**config.mk**
```make
export PLATFORM = ihp-sg13g2
export DESIGN_NAME = pc_gen
export DESIGN_NICKNAME = d
export VERILOG_FILES = /design/src/rtl/pc_gen_pkg.sv /design/src/rtl/pc_gen_pc_src_arb.sv /design/src/rtl/pc_gen.sv
export SDC_FILE = /design/constraint.sdc
export NUM_CORES = 1
export LEC_CHECK = 0
export ABC_CLOCK_PERIOD_IN_PS = 1700
export BUFFER_PORTS_ARGS = -buffer_cell sg13g2_buf_2
export CORE_MARGIN = 18
export CORE_UTILIZATION = 53
export CTS_CLUSTER_DIAMETER = 150
export DETAILED_ROUTE_END_ITERATION = 7
export PLACE_DENSITY = 0.81
export REMOVE_ABC_BUFFERS = 1
export SYNTH_ARGS = -nofsm -noshare
export SYNTH_HDL_FRONTEND = slang
export SYNTH_SLANG_ARGS = --single-unit
```
**constraint.sdc**
```tcl
create_clock -name clk -period 1.7 [get_ports clk]
set_input_delay 0 -clock clk [delete_from_list [all_inputs] [get_ports clk]]
set_output_delay 0 -clock clk [all_outputs]
set_load 0.005 [all_outputs]
```
**src/rtl/pc_gen_pkg.sv**
```systemverilog
// ============================================================================
// Module      : pc_gen_pkg
// Description : Shared source/state encodings and defaults for the PC unit.
// Revision    : 1.0 - initial release
// ============================================================================
`default_nettype none

package pc_gen_pkg;

    // Encoding value doubles as arbitration priority.
    typedef enum logic [1:0] {
        PC_SRC_SEQ  = 2'd0,
        PC_SRC_BR   = 2'd1,
        PC_SRC_MRET = 2'd2,
        PC_SRC_TRAP = 2'd3
    } pc_src_e;

    typedef enum logic [1:0] {
        PCG_BOOT = 2'd0,
        PCG_RUN  = 2'd1,
        PCG_PEND = 2'd2
    } pcg_state_e;

    localparam logic [31:0] C_DEFAULT_RESET_VEC = 32'h0000_0000;

endpackage

`default_nettype wire

```
**src/rtl/pc_gen_pc_src_arb.sv**
```systemverilog
// ============================================================================
// Module      : pc_src_arb
// Description : Combinational priority select among trap, mret, branch, seq.
// Revision    : 1.0 - initial release
// ============================================================================
`default_nettype none

module pc_src_arb
    import pc_gen_pkg::*;
#(
    parameter int XLEN = 32
) (
    input  logic            trap_i,
    input  logic [XLEN-1:0] trap_vec_i,
    input  logic            mret_i,
    input  logic [XLEN-1:0] mepc_i,
    input  logic            br_taken_i,
    input  logic [XLEN-1:0] br_target_i,
    input  logic [XLEN-1:0] npc_i,
    output logic [1:0]      sel_src_o,
    output logic [XLEN-1:0] sel_pc_o,
    output logic            misalign_o
);

    localparam logic [XLEN-1:0] C_MASK_WORD = {{(XLEN-2){1'b1}}, 2'b00};
    localparam logic [XLEN-1:0] C_MASK_HALF = {{(XLEN-1){1'b1}}, 1'b0};

    logic w_br_ok;

    // A branch with bit[1] set can never be a legal 4-byte fetch target.
    assign w_br_ok    = br_taken_i & ~br_target_i[1];
    assign misalign_o = br_taken_i & br_target_i[1] & ~trap_i & ~mret_i;

    always_comb begin
        sel_src_o = PC_SRC_SEQ;
        sel_pc_o  = npc_i;
        if (trap_i) begin
            sel_src_o = PC_SRC_TRAP;
            sel_pc_o  = trap_vec_i & C_MASK_WORD;
        end else if (mret_i) begin
            sel_src_o = PC_SRC_MRET;
            sel_pc_o  = mepc_i & C_MASK_WORD;
        end else if (w_br_ok) begin
            sel_src_o = PC_SRC_BR;
            sel_pc_o  = br_target_i & C_MASK_HALF;
        end
    end

endmodule

`default_nettype wire

```
**src/rtl/pc_gen.sv**
```systemverilog
// ============================================================================
// Module      : pc_gen
// Description : Registered program counter with stall-safe redirect buffering.
// Revision    : 1.0 - initial release
// ============================================================================
`default_nettype none

module pc_gen
    import pc_gen_pkg::*;
#(
    parameter int              XLEN      = 32,
    parameter logic [XLEN-1:0] RESET_VEC = XLEN'(C_DEFAULT_RESET_VEC),
    parameter int              PC_STEP   = 4
) (
    input  logic            clk,
    input  logic            rst_n,
    input  logic            stall_i,
    input  logic            br_taken_i,
    input  logic [XLEN-1:0] br_target_i,
    input  logic            mret_i,
    input  logic [XLEN-1:0] mepc_i,
    input  logic            trap_i,
    input  logic [XLEN-1:0] trap_vec_i,
    output logic [XLEN-1:0] pc_o,
    output logic [XLEN-1:0] npc_o,
    output logic            fetch_valid_o,
    output logic            redirect_o,
    output logic            misalign_o
);

    pcg_state_e      r_state;
    pcg_state_e      w_state_nxt;
    logic [XLEN-1:0] r_pc;
    logic [XLEN-1:0] w_pc_nxt;
    logic [XLEN-1:0] r_pend_pc;
    logic [XLEN-1:0] w_pend_pc_nxt;
    logic [1:0]      r_pend_src;
    logic [1:0]      w_pend_src_nxt;
    logic            r_redirect;
    logic            w_redirect_nxt;
    logic            r_misalign;
    logic            w_misalign_nxt;
    logic            r_fetch_valid;
    logic            w_fetch_valid_nxt;

    logic [XLEN-1:0] w_npc;
    logic [1:0]      w_arb_src;
    logic [XLEN-1:0] w_arb_pc;
    logic            w_arb_misalign;

    assign w_npc = r_pc + XLEN'(PC_STEP);

    pc_src_arb #(
        .XLEN (XLEN)
    ) u_arb (
        .trap_i      (trap_i),
        .trap_vec_i  (trap_vec_i),
        .mret_i      (mret_i),
        .mepc_i      (mepc_i),
        .br_taken_i  (br_taken_i),
        .br_target_i (br_target_i),
        .npc_i       (w_npc),
        .sel_src_o   (w_arb_src),
        .sel_pc_o    (w_arb_pc),
        .misalign_o  (w_arb_misalign)
    );

    always_comb begin
        w_state_nxt    = r_state;
        w_pc_nxt       = r_pc;
        w_pend_pc_nxt  = r_pend_pc;
        w_pend_src_nxt = r_pend_src;
        w_redirect_nxt = 1'b0;
        w_misalign_nxt = 1'b0;
        case (r_state)
            PCG_BOOT: begin
                w_state_nxt = PCG_RUN;
            end
            PCG_RUN: begin
                w_misalign_nxt = w_arb_misalign;
                if (!stall_i) begin
                    w_pc_nxt       = w_arb_pc;
                    w_redirect_nxt = (w_arb_src != PC_SRC_SEQ);
                end else if (w_arb_src != PC_SRC_SEQ) begin
                    w_pend_pc_nxt  = w_arb_pc;
                    w_pend_src_nxt = w_arb_src;
                    w_state_nxt    = PCG_PEND;
                end
            end
            PCG_PEND: begin
                w_misalign_nxt = w_arb_misalign;
                if (stall_i) begin
                    // Newer request wins a tie while still stalled.
                    if ((w_arb_src != PC_SRC_SEQ) && (w_arb_src >= r_pend_src)) begin
                        w_pend_pc_nxt  = w_arb_pc;
                        w_pend_src_nxt = w_arb_src;
                    end
                end else begin
                    // On release the buffered entry wins a tie.
                    w_pc_nxt       = (w_arb_src > r_pend_src) ? w_arb_pc : r_pend_pc;
                    w_redirect_nxt = 1'b1;
                    w_pend_pc_nxt  = '0;
                    w_pend_src_nxt = PC_SRC_SEQ;
                    w_state_nxt    = PCG_RUN;
                end
            end
            default: begin
                w_state_nxt = PCG_RUN;
            end
        endcase
        w_fetch_valid_nxt = (w_state_nxt != PCG_BOOT);
    end

    always_ff @(posedge clk or negedge rst_n) begin
        if (!rst_n) begin
            r_state       <= PCG_BOOT;
            r_pc          <= RESET_VEC;
            r_pend_pc     <= '0;
            r_pend_src    <= PC_SRC_SEQ;
            r_redirect    <= 1'b0;
            r_misalign    <= 1'b0;
            r_fetch_valid <= 1'b0;
        end else begin
            r_state       <= w_state_nxt;
            r_pc          <= w_pc_nxt;
            r_pend_pc     <= w_pend_pc_nxt;
            r_pend_src    <= w_pend_src_nxt;
            r_redirect    <= w_redirect_nxt;
            r_misalign    <= w_misalign_nxt;
            r_fetch_valid <= w_fetch_valid_nxt;
        end
    end

    assign pc_o          = r_pc;
    assign npc_o         = w_npc;
    assign fetch_valid_o = r_fetch_valid;
    assign redirect_o    = r_redirect;
    assign misalign_o    = r_misalign;

endmodule

`default_nettype wire

```
==> impl_results.md, run 1 <==
* R2R Setup Slk at about 0.14 ns
* Slew headroom at 86.5%
* Max-slew violation count at 0
* Final setup vio count at 0
* Maxcap violations at 0
* Overall global routing resource usage at 12.4%
* CP Capture Type: output pin
* Critical path peak fanout at 4
* Layout area overhead at 30.2%
* P per Cell Area at about 500 mW/mm2
* Row count at 33
* Lkg Pwr at ~370 nW
* Worst EP required at 1.70 ns
* WHS Path Cells at 5
* Initial drt markers at 445
* Die area at 0.0270 mm2
* WS Path Type: reg -> out
* Antenna-violating nets left at 0
* TritonCTS Buffers at 17
* HP Start: mepc_i[24]
* CP peak stage delay at 0.25 ns
* Yosys top cell area share at between 30 and 40%
* Slew @ Worst Pin at roughly 0.34 ns
* Vias at between 5000 and 6000
* Internal at approximately 0.0043 W
* Commonest cells in the netlist: o21ai_1 (86), dfrbpq_1 (71), nand2_1 (71), nor2_1 (42), a22oi_1 (32)
* Reg-to-reg endpoint: pc_o[26]
* Hold endpoint: pc_o[24]
* Clk pwr share at 20.6%
* Syn Inst Count at 613
* RSZ-0062 raised after global routing: false
* Finished Layout Cells at between 800 and 900
* Final Cycle Share at about 96%
* R2R Path Start: pc_o[21]
* H-tree depth at 4
* Insertion delay to the later sink of the worst-skew pair at 0.33 ns
* Tap cells at 0
* First-pass GRT wire length at between 30 and 40 mm
* Largest net degree at the start of global routing at 17
* Worst EP arrival at 1.64 ns
* Cell area after synthesis at slightly below 0.009 mm2
* Io pins at roughly 170
* Detailed Routing Iterations Pass 1 at 5
* Post-synthesis sequential area ratio at 39.9%
* Initial Utilization at a little over half
* Worst setup SP type: flop
* Skew final at 0.00388 ns
* Reg2Reg Depth at 9
* Width of the die at around 160 um
* Number of global-route vias before repair at ~5500
* CTS Root Cell: buf_4
* Hold Vio Cnt, Final at 0
* Peak Freq at approximately 600 MHz
* Area contributors post-synth: dfrbpq_1 (40%), o21ai_1 (8.9%), nand2_1 (5.9%)
* Minimum clock period at between 1.5 and 2 ns
* Syn. warnings at 1
* Drt wl/cell at between 20 and 30 um
* Net switching power at about 0.0015 W
* Ratio of cells with drive above 1 in the final layout at between 20% and 30%
* Syn_area_per_cell at 14.2 um2
* Status: finished, violations left
* Port Buf Inserts at 163
* CTS Sinks at between 70 and 80
* Antenna cell count at 0
* Worst hold path class: in -> reg
* Number of distinct library cells after synthesis at 33
* Fin Setup TNS at 0 ns
* WL final at between 20 and 25 mm
* CTS tree: done
* Gate power share at around 26%
* Largest area contributor in the netlist: dfrbpq_1
* Violated checks: max-fanout violations
* Hold slack at 0.0121 ns
* Global placement routability congestion at 0.560
* Clock Path Buffers at 2
* Clk slew on worst S/H paths at roughly 0.030 ns
* DP Cell Count at slightly below 800
* HPWL after DPL at 19.5 mm
* Max-fanout violation count at 1
* Core area at about 0.016 mm2
* DRC violations left at 0
* Initial antenna violation count at 0
* Seq cells post-synth at a little over 70
* Final Util at between 70% and 80%
* Grt ovf at 0
* Slowest-stage cell, CP: dfrbpq_1
* Max IR drop VDD at 0.0176 V
* Sequential Power Share at a little over half
* Die H at 164 um
* Nets at 963
* Post-DR vias/cell at between 6 and 7
* Most numerous cell in the Yosys netlist: o21ai_1
* Switching Share at 26.5%
* Cell breakdown of the critical path: and4_1, nand3_1, buf_4, buf_1, nor4_1, xor2_1, buf_2
* Main synth FF type: dfrbpq_1
## cells by family after synthesis
kind of cell	count (synthesis)	synth area share [%]
compound gates	178	21.3
xor+xnor	29	4.82
other cells	1	0.0832
flops	71	39.9
buf+inv	82	8.11
simple gates	248	24.9
mux	4	0.832
## routing by layer
layer | track usage (%) | share of wire (%) | routed length (um)
Metal5 | 0 | 0.13 | 33
Metal2 | 31.0 | 50 | 12400
Metal3 | 19.5 | 45 | 11100
Metal4 | 0.205 | 5.6 | 1390
## worst max path at each step
stage / endpoint / cells after the start / from / slack [ns]
2_1_floorplan: r_pend_pc[28] / 5 / br_taken_i / -0.48
5_1_grt: npc_o[31] / 7 / pc_o[5] / 0.004
4_1_cts: npc_o[20] / 7 / pc_o[4] / 0.01
6_report: npc_o[26] / 7 / pc_o[21] / 0.06
3_3_place_gp: pc_o[31] / 6 / pc_o[4] / 0.13
3_5_place_dp: pc_o[31] / 6 / pc_o[4] / 0.04
## power groups by stage
stage	Clock (W)	Combinational [W]	Sequential [W]
floorplan	0	0.000655	0.00308
global placement	0	0.00136	0.00312
detailed placement	0	0.00140	0.00314
CTS	0.00121	0.00146	0.00312
global route	0.00128	0.00163	0.00318
finish	0.00120	0.00149	0.00314
## registers in the layout, summed over array words and instances (netlist names)
register / count
redirect_o: 1
fetch_valid_o: 1
r_pend_src: 2
r_state: 2
misalign_o: 1
pc_o: 32
r_pend_pc: 32
## critical path: cells and delay by family (launching register included)
| family | cells | cell delay, ns |
|---|---|---|
| flops | 1 | 0.25 |
| xor+xnor | 1 | 0.18 |
| buf+inv | 3 | 0.34 |
| simple gates | 3 | 0.54 |
## area by class of cell
| cell class | count | area, um2 |
|---|---|---|
| Sequential cell | 71 | 3490 |
| Timing Repair Buffer | 288 | 2740 |
| Fill cell | 743 | 4570 |
| Multi-Input combinational cell | 459 | 4550 |
| Tie cell | 1 | 7.26 |
| Clock inverter | 9 | 49.0 |
| Inverter | 23 | 129 |
| Clock buffer | 17 | 392 |
## placed cells by master, fill, tap and decap left out, drive strengths merged, types with 5 or more instances in the layout
cell type    Yosys  routed
dlygate4sd3      0      33
and2            18      18
a21oi           21      21
nand3           19      19
xnor2           19      19
a22oi           32      32
nand4            9       9
or2              5       5
dfrbpq          71      71
nor2            42      42
xor2            10      10
o21ai           86      86
nor2b           23      23
nor3            27      27
nor4             8       8
a221oi          27      27
buf             59     272
nand2b          13      13
nand2           71      71
a21o            12      12
and4             6       6
inv             23      32
## through the flow
stage | setup WS (ns) | power [W] | instance area [um2]
2_1_floorplan | -0.477 | 0.00374 | 8150
3_3_place_gp | 0.126 | 0.00447 | 10200
3_5_place_dp | 0.0367 | 0.00454 | 10200
4_1_cts | 0.0130 | 0.00579 | 11300
5_1_grt | 0.00396 | 0.00609 | 11400
6_report | 0.0619 | 0.00583 | 11400
## what timing repair did
| action | 4_1_cts | 5_1_grt |
|---|---|---|
| hold buffers | 33 | 0 |
| setup buffers | 10 | 7 |
| endpoints found under the hold margin | 51 | 0 |
| setup endpoints to repair | 6 | 14 |
| pin swaps | 3 | 6 |
| resized for setup | 2 | 9 |
(Power assumes the default switching activity.)
==> run 2: changes to the inputs <==
--- a/config.mk
+++ b/config.mk
@@ -5,14 +5,17 @@
 export SDC_FILE = /design/constraint.sdc
 export NUM_CORES = 1
 export LEC_CHECK = 0
+export ABC_AREA = 0
 export ABC_CLOCK_PERIOD_IN_PS = 1700
 export BUFFER_PORTS_ARGS = -buffer_cell sg13g2_buf_2
 export CORE_MARGIN = 18
 export CORE_UTILIZATION = 53
 export CTS_CLUSTER_DIAMETER = 150
 export DETAILED_ROUTE_END_ITERATION = 7
+export MAX_ROUTING_LAYER = Metal4
 export PLACE_DENSITY = 0.81
 export REMOVE_ABC_BUFFERS = 1
+export SLEW_MARGIN = 20
 export SYNTH_ARGS = -nofsm -noshare
 export SYNTH_HDL_FRONTEND = slang
 export SYNTH_SLANG_ARGS = --single-unit
==> run 2 against run 1 <==
Against the previous run:
- the flow still finishes with violations (max-fanout violations)
- flip-flop and latch count unchanged
- global-route usage increased by 4.8 points
- design area decreased by 0.14%
- core utilization decreased by 0.10 points
- fmax increased by 0.97%
- sequential share of layout area about the same
- final cell count decreased by 0.23%
- critical path type unchanged
- critical endpoint unchanged
==> impl_results.md, run 2 (same netlist as run 1, synthesis figures left out) <==
* Cell breakdown of the critical path: and4_1, nand3_1, buf_4, buf_1, nor4_1, xor2_1, buf_2
* CTS Root Cell: buf_4
* Finished Layout Cells at 866 (-0.23%)
* CP Capture Type: output pin
* Antenna-violating nets left at 0 (unchanged)
* Port Buf Inserts at 163 (unchanged)
* Max-slew violation count at 0 (unchanged)
* Largest net degree at the start of global routing at 17 (unchanged)
* CTS tree: done
* Reg-to-reg endpoint: pc_o[26]
* Worst EP arrival at 1.62 ns (-0.02 ns)
* Minimum clock period at 1.62 ns (-0.0157 ns)
* Most frequent cells in the layout: buf_2 (172), o21ai_1 (86), buf_1 (77), nand2_1 (71), dfrbpq_1 (66)
* Max-fanout violation count at 1 (unchanged)
* Violated checks: max-fanout violations
* R2R Path Start: pc_o[21]
* Clock Path Buffers at 2 (unchanged)
* Slew headroom at 86.0% (-0.48 points)
* Commonest non-fill, non-tap cell in the layout: buf_2
* Hold endpoint: pc_o[4]
* Final setup vio count at 0 (unchanged)
* CTS Sinks at 71 (unchanged)
* Status: finished, violations left
* Initial Utilization at 54.8% (unchanged)
* H-tree depth at 4 (unchanged)
* Io pins at 169 (unchanged)
* Detailed Routing Iterations Pass 1 at 5 (unchanged)
* Clk slew on worst S/H paths at 0.03 ns (about the same)
* Worst hold path class: in -> reg
* Fillers at 742 (-0.13%)
* Ratio of cells with drive above 1 in the final layout at 24.2% (-0.059 points)
* Hold Vio Cnt, Final at 0 (unchanged)
* Area occupied by multi-input gates at 0.00455 mm2 (unchanged)
* Antenna cell count at 0 (unchanged)
* Tap cells at 0 (unchanged)
* Die area at 0.0270 mm2 (unchanged)
* Overall global routing resource usage at 17.2% (+4.8 points)
* Lkg Pwr at 374 nW (+0.24%)
* Layout area overhead at 30.0%
* Core area at 0.0159 mm2 (unchanged)
* R2R Setup Slk at 0.16 ns (+0.02 ns)
* Global placement routability congestion at 0.701 (+25%)
* Peak Freq at 616 MHz (+0.97%)
* Vias at 5607 (-0.018%)
* DRC violations left at 0 (unchanged)
* Sequential Area at 0.00349 mm2 (about the same)
* Nets at 961 (-0.21%)
* CP peak stage delay at 0.25 ns (about the same)
* Max IR drop VDD at 0.0176 V (+0.15%)
* HPWL after DPL at 19.5 mm (unchanged)
* P per Cell Area at 514 mW/mm2 (about the same)
* Number of global-route vias before repair at 5520 (+0.31%)
* Slowest-stage cell, CP: dfrbpq_1
* RSZ-0062 raised after global routing: false
* Skew final at 0.00561 ns (+0.00173 ns)
* Initial antenna violation count at 0 (unchanged)
* Final Cycle Share at 95.4% (-0.92 points)
* Slew @ Worst Pin at 0.350 ns (+0.0121 ns)
* Fin Setup TNS at 0 ns (unchanged)
* Maxcap violations at 0 (unchanged)
* TritonCTS Buffers at 17 (unchanged)
* WS Path Type: reg -> out
* WL final at 24.8 mm (-0.54%)
* Post-DR vias/cell at 6.47 (+0.21%)
* Initial drt markers at 446 (+0.22%)
* Row count at 33 (unchanged)
* Worst setup SP type: flop
* Reg2Reg Depth at 9 (unchanged)
* Grt ovf at 0 (unchanged)
* Die H at 164 um (unchanged)
* Width of the die at 164 um (unchanged)
* HP Start: mepc_i[4]
* Drt wl/cell at 28.7 um (-0.31%)
* Insertion delay to the later sink of the worst-skew pair at 0.33 ns (about the same)
* DP Cell Count at 792 (unchanged)
* Critical path peak fanout at 4 (unchanged)
* First-pass GRT wire length at 37.7 mm (+0.40%)
* Worst EP required at 1.70 ns (about the same)
* WHS Path Cells at 5 (unchanged)
## run 2: cell types whose count changed in the layout (fill, tap and decap cells not counted), sizes merged
cell  delta
buf      -2
## run 2: how the worst max path moves through the flow
| stage | start | to | slack, ns |
|---|---|---|---|
| after detailed placement | pc_o[4] | pc_o[31] | 0.04 |
| after CTS | pc_o[4] | npc_o[20] | 0.01 |
| after floorplan | br_taken_i | r_pend_pc[28] | -0.48 |
| final | pc_o[21] | npc_o[26] | 0.08 |
| after global placement | pc_o[4] | pc_o[31] | 0.13 |
| after global routing | pc_o[4] | npc_o[31] | 0.002 |
## run 2: stage by stage
| stage | hold slack (ns) | power [W] | util, % | cell area (um2) | worst slack [ns] |
|---|---|---|---|---|---|
| after floorplan | 0.0749 | 0.00374 | - | 8150 | -0.477 |
| after global placement | 0.171 | 0.00447 | 64.1 | 10200 | 0.126 |
| after detailed placement | 0.184 | 0.00454 | 64.1 | 10200 | 0.0367 |
| after CTS | 0.00302 | 0.00579 | 70.9 | 11300 | 0.0130 |
| after global routing | 0.00709 | 0.00609 | 71.2 | 11300 | 0.00222 |
| final | 0.0104 | 0.00583 | 71.2 | 11300 | 0.0776 |
## run 2: report_power, final
group / internal [W] / switching, W / total (W)
registers: 0.00286 / 0.000283 / 0.00314
clock network: 0.000725 / 0.000481 / 0.00121
logic: 0.000698 / 0.000782 / 0.00148
total: 0.00428 / 0.00155 / 0.00583
## run 2: what timing repair did
item	CTS	global route
hold buffers	33	0
pin swaps	3	6
endpoints found under the hold margin	51	0
gates cloned	0	0
setup endpoints to repair	6	14
gates resized for setup	2	8
setup buffers	10	5
## run 2: final cells by class
type | count | share of cell area, %
clock inverter | 9 | 0.432
tie | 1 | 0.0640
multi-input combinational | 459 | 40.1
timing repair buffer | 286 | 24.0
clock buffer | 17 | 3.45
sequential | 71 | 30.7
inverter | 23 | 1.14
## run 2: layer usage
metal   track usage [%]  wire length, um
Metal5                -                0
Metal2             31.2            12100
Metal4            0.307             1600
Metal3             19.4            11100
## run 2: critical path: cells and delay by family (launching register included)
kind	cells	cell delay [ns]
buffers and inverters	3	0.32
XOR/XNOR	1	0.18
flip-flops	1	0.25
AND/OR/NAND/NOR	3	0.54
==> run 3: changes to the inputs <==
--- a/config.mk
+++ b/config.mk
@@ -9,11 +9,11 @@
 export ABC_CLOCK_PERIOD_IN_PS = 1700
 export BUFFER_PORTS_ARGS = -buffer_cell sg13g2_buf_2
 export CORE_MARGIN = 18
-export CORE_UTILIZATION = 53
+export CORE_UTILIZATION = 45
 export CTS_CLUSTER_DIAMETER = 150
 export DETAILED_ROUTE_END_ITERATION = 7
 export MAX_ROUTING_LAYER = Metal4
-export PLACE_DENSITY = 0.81
+export PLACE_DENSITY = 0.7
 export REMOVE_ABC_BUFFERS = 1
 export SLEW_MARGIN = 20
 export SYNTH_ARGS = -nofsm -noshare
==> run 3 against run 2 <==
Against the previous run:
- the run still ends with max-fanout violations unresolved
- sequential power hardly changed
- worst hold slack gained 0.0018 ns
- wire length up 0.70%
- setup slack improved by 0.027 ns
- core utilization down 11 points
==> impl_results.md, run 3 (same netlist as run 1, synthesis figures left out) <==
* Worst hold path class: in -> reg
* Violated checks: max-fanout violations
* Port Buf Inserts at 163 (unchanged)
* Worst EP required at 1.70 ns (about the same)
* Hold Vio Cnt, Final at 0 (unchanged)
* Total power draw at 0.00659 W (+13%)
* Reg2Reg Depth at 8 (-1)
* Insertion delay to the later sink of the worst-skew pair at 0.29 ns (-0.04 ns)
* Clk slew on worst S/H paths at 0.03 ns (about the same)
* Cell breakdown of the critical path: and4_2, nand4_1, buf_1, nor4_2, xor2_1, buf_2
* Crit. path cell count at 6 (-1)
* WL final at 25.0 mm (+0.70%)
* CP peak stage delay at 0.25 ns (about the same)
* Slew @ Worst Pin at 0.446 ns (+0.0963 ns)
* CTS tree: done
* Max IR drop VDD at 0.0119 V (-33%)
* TritonCTS Buffers at 17 (unchanged)
* Nets at 949 (-1.2%)
* Slew headroom at 82.2% (-3.8 points)
* Maxcap violations at 0 (unchanged)
* Core area at 0.0189 mm2 (+19%)
* Critical path peak fanout at 7 (+3)
* Max-fanout violation count at 1 (unchanged)
* P per Cell Area at 576 mW/mm2 (+12%)
* Status: finished, violations left
* Fillers at 1030 (+39%)
* Largest net degree at the start of global routing at 17 (unchanged)
* Grt ovf at 0 (unchanged)
* Antenna-violating nets left at 0 (unchanged)
* DP Cell Count at 802 (+1.3%)
* Max-slew violation count at 0 (unchanged)
* Worst setup SP type: flop
* Final Cycle Share at 93.8% (-1.6 points)
* First-pass GRT wire length at 37.7 mm (-0.21%)
* Setup crit end: npc_o[28]
* Most frequent cells in the layout: buf_2 (171), o21ai_1 (86), buf_1 (85), nand2_1 (71), dfrbpq_1 (70)
* Peak Freq at 627 MHz (+1.7%)
* Final setup vio count at 0 (unchanged)
* CTS Sinks at 71 (unchanged)
* DRC violations left at 0 (unchanged)
* R2R Path Start: pc_o[7]
* Post-DR vias/cell at 6.30 (-2.7%)
* R2R Setup Slk at 0.13 ns (-0.03 ns)
* Tap cells at 0 (unchanged)
* Worst EP arrival at 1.60 ns (-0.02 ns)
* H-tree depth at 4 (unchanged)
* WS Path Type: reg -> out
* Die H at 175 um (+6.7%)
* Initial antenna violation count at 0 (unchanged)
* Die area at 0.0307 mm2 (+14%)
* Worst setup startpoint: pc_o[7]
* CTS Root Cell: buf_8
* Top Family by Delay on Critical Path: simple AND/OR/NAND/NOR gates
* Number of global-route vias before repair at 5369 (-2.7%)
* Minimum clock period at 1.60 ns (-0.0270 ns)
* Skew final at 0.00391 ns (-0.00170 ns)
* Initial drt markers at 384 (-14%)
* Vias at 5378 (-4.1%)
* Reg-to-reg endpoint: r_pend_pc[20]
* Commonest non-fill, non-tap cell in the layout: buf_2
* Slowest-stage cell, CP: dfrbpq_1
* Final Util at 60.6% (-11 points)
* RSZ-0062 raised after global routing: false
* Detailed Routing Iterations Pass 1 at 5 (unchanged)
* Clock Path Buffers at 2 (unchanged)
* Width of the die at 175 um (+6.7%)
* Initial Utilization at 46.2% (-8.6 points)
* Io pins at 169 (unchanged)
* CP bufs+invs at 2 (-1)
* HPWL after DPL at 19.9 mm (+2.2%)
* Ratio of cells with drive above 1 in the final layout at 23.4% (-0.83 points)
* Row count at 36 (+9.1%)
* Antenna cell count at 0 (unchanged)
* Fin Setup TNS at 0 ns (unchanged)
* CP Capture Type: output pin
* Drt wl/cell at 29.3 um (+2.1%)
* Finished Layout Cells at 854 (-1.4%)
* Global placement routability congestion at 0.697 (-0.61%)
* Overall global routing resource usage at 15.1% (-2.1 points)
* Lkg Pwr at 543 nW (+45%)
* Layout area overhead at 31.0%
run 3: cell count changes in the layout (fill, tap and decap cells not counted), moves of 3 or more:
cell / change
dfrbpq_1: +4
buf_4: -3
dlygate4sd3_1: -16
buf_8: -16
buf_16: +16
dfrbpq_2: -4
buf_1: +8
run 3: report_power, final:
part / internal (W) / switching [W] / total, W
Combinational: 0.000666 / 0.000756 / 0.00142
Clock: 0.00142 / 0.000605 / 0.00203
Sequential: 0.00286 / 0.000281 / 0.00314
run 3: layout make-up:
cell class	count	area [um2]	area share [%]
multi-input combinational	459	4560	39.9
inverter	23	129	1.13
clock inverter	9	49.0	0.429
tie	1	7.26	0.0635
clock buffer	17	749	6.56
timing repair buffer	274	2460	21.5
sequential	71	3480	30.4
run 3: per-layer routing:
| metal | part of all wire, % | vias up | track usage [%] | wire length, um |
|---|---|---|---|---|
| Metal5 | 0 | - | - | 0 |
| Metal4 | 4.1 | 0 | 0.325 | 1020 |
| Metal3 | 45 | 164 | 16.8 | 11200 |
| Metal2 | 51 | 2525 | 27.5 | 12800 |
| Metal1 | - | 2689 | - | - |
run 3: worst min-delay path by stage:
stage / cells past startpoint / endpoint / slack [ns] / start
floorplan: 1 / redirect_o / 0.07 / stall_i
global placement: 3 / misalign_o / 0.17 / br_taken_i
detailed placement: 3 / misalign_o / 0.18 / br_taken_i
CTS: 4 / r_pend_pc[27] / 0.002 / trap_vec_i[27]
global route: 4 / r_pend_pc[18] / 0.008 / trap_vec_i[18]
finish: 3 / r_pend_pc[7] / 0.01 / trap_vec_i[7]
run 3: through the flow:
step	worst slack, ns	area (um2)	hold WS, ns
finish	0.105	11400	0.0122
detailed placement	0.103	10300	0.183
floorplan	-0.477	8150	0.0749
CTS	0.0444	11400	0.00153
global placement	0.208	10300	0.173
global route	0.00568	11400	0.00829
run 3: worst min-delay path, stage by stage:
cell	delay, ns
buf_2	0.05
a221oi_1	0.10
o21ai_1	0.09
run 3: what timing repair did:
item                                    CTS  global route
hold buffers                             17             0
hold endpoints to repair                 22             0
pin swaps                                 1             3
setup buffers                             2             7
endpoints found under the setup margin    2             7
resized for setup                         0             5
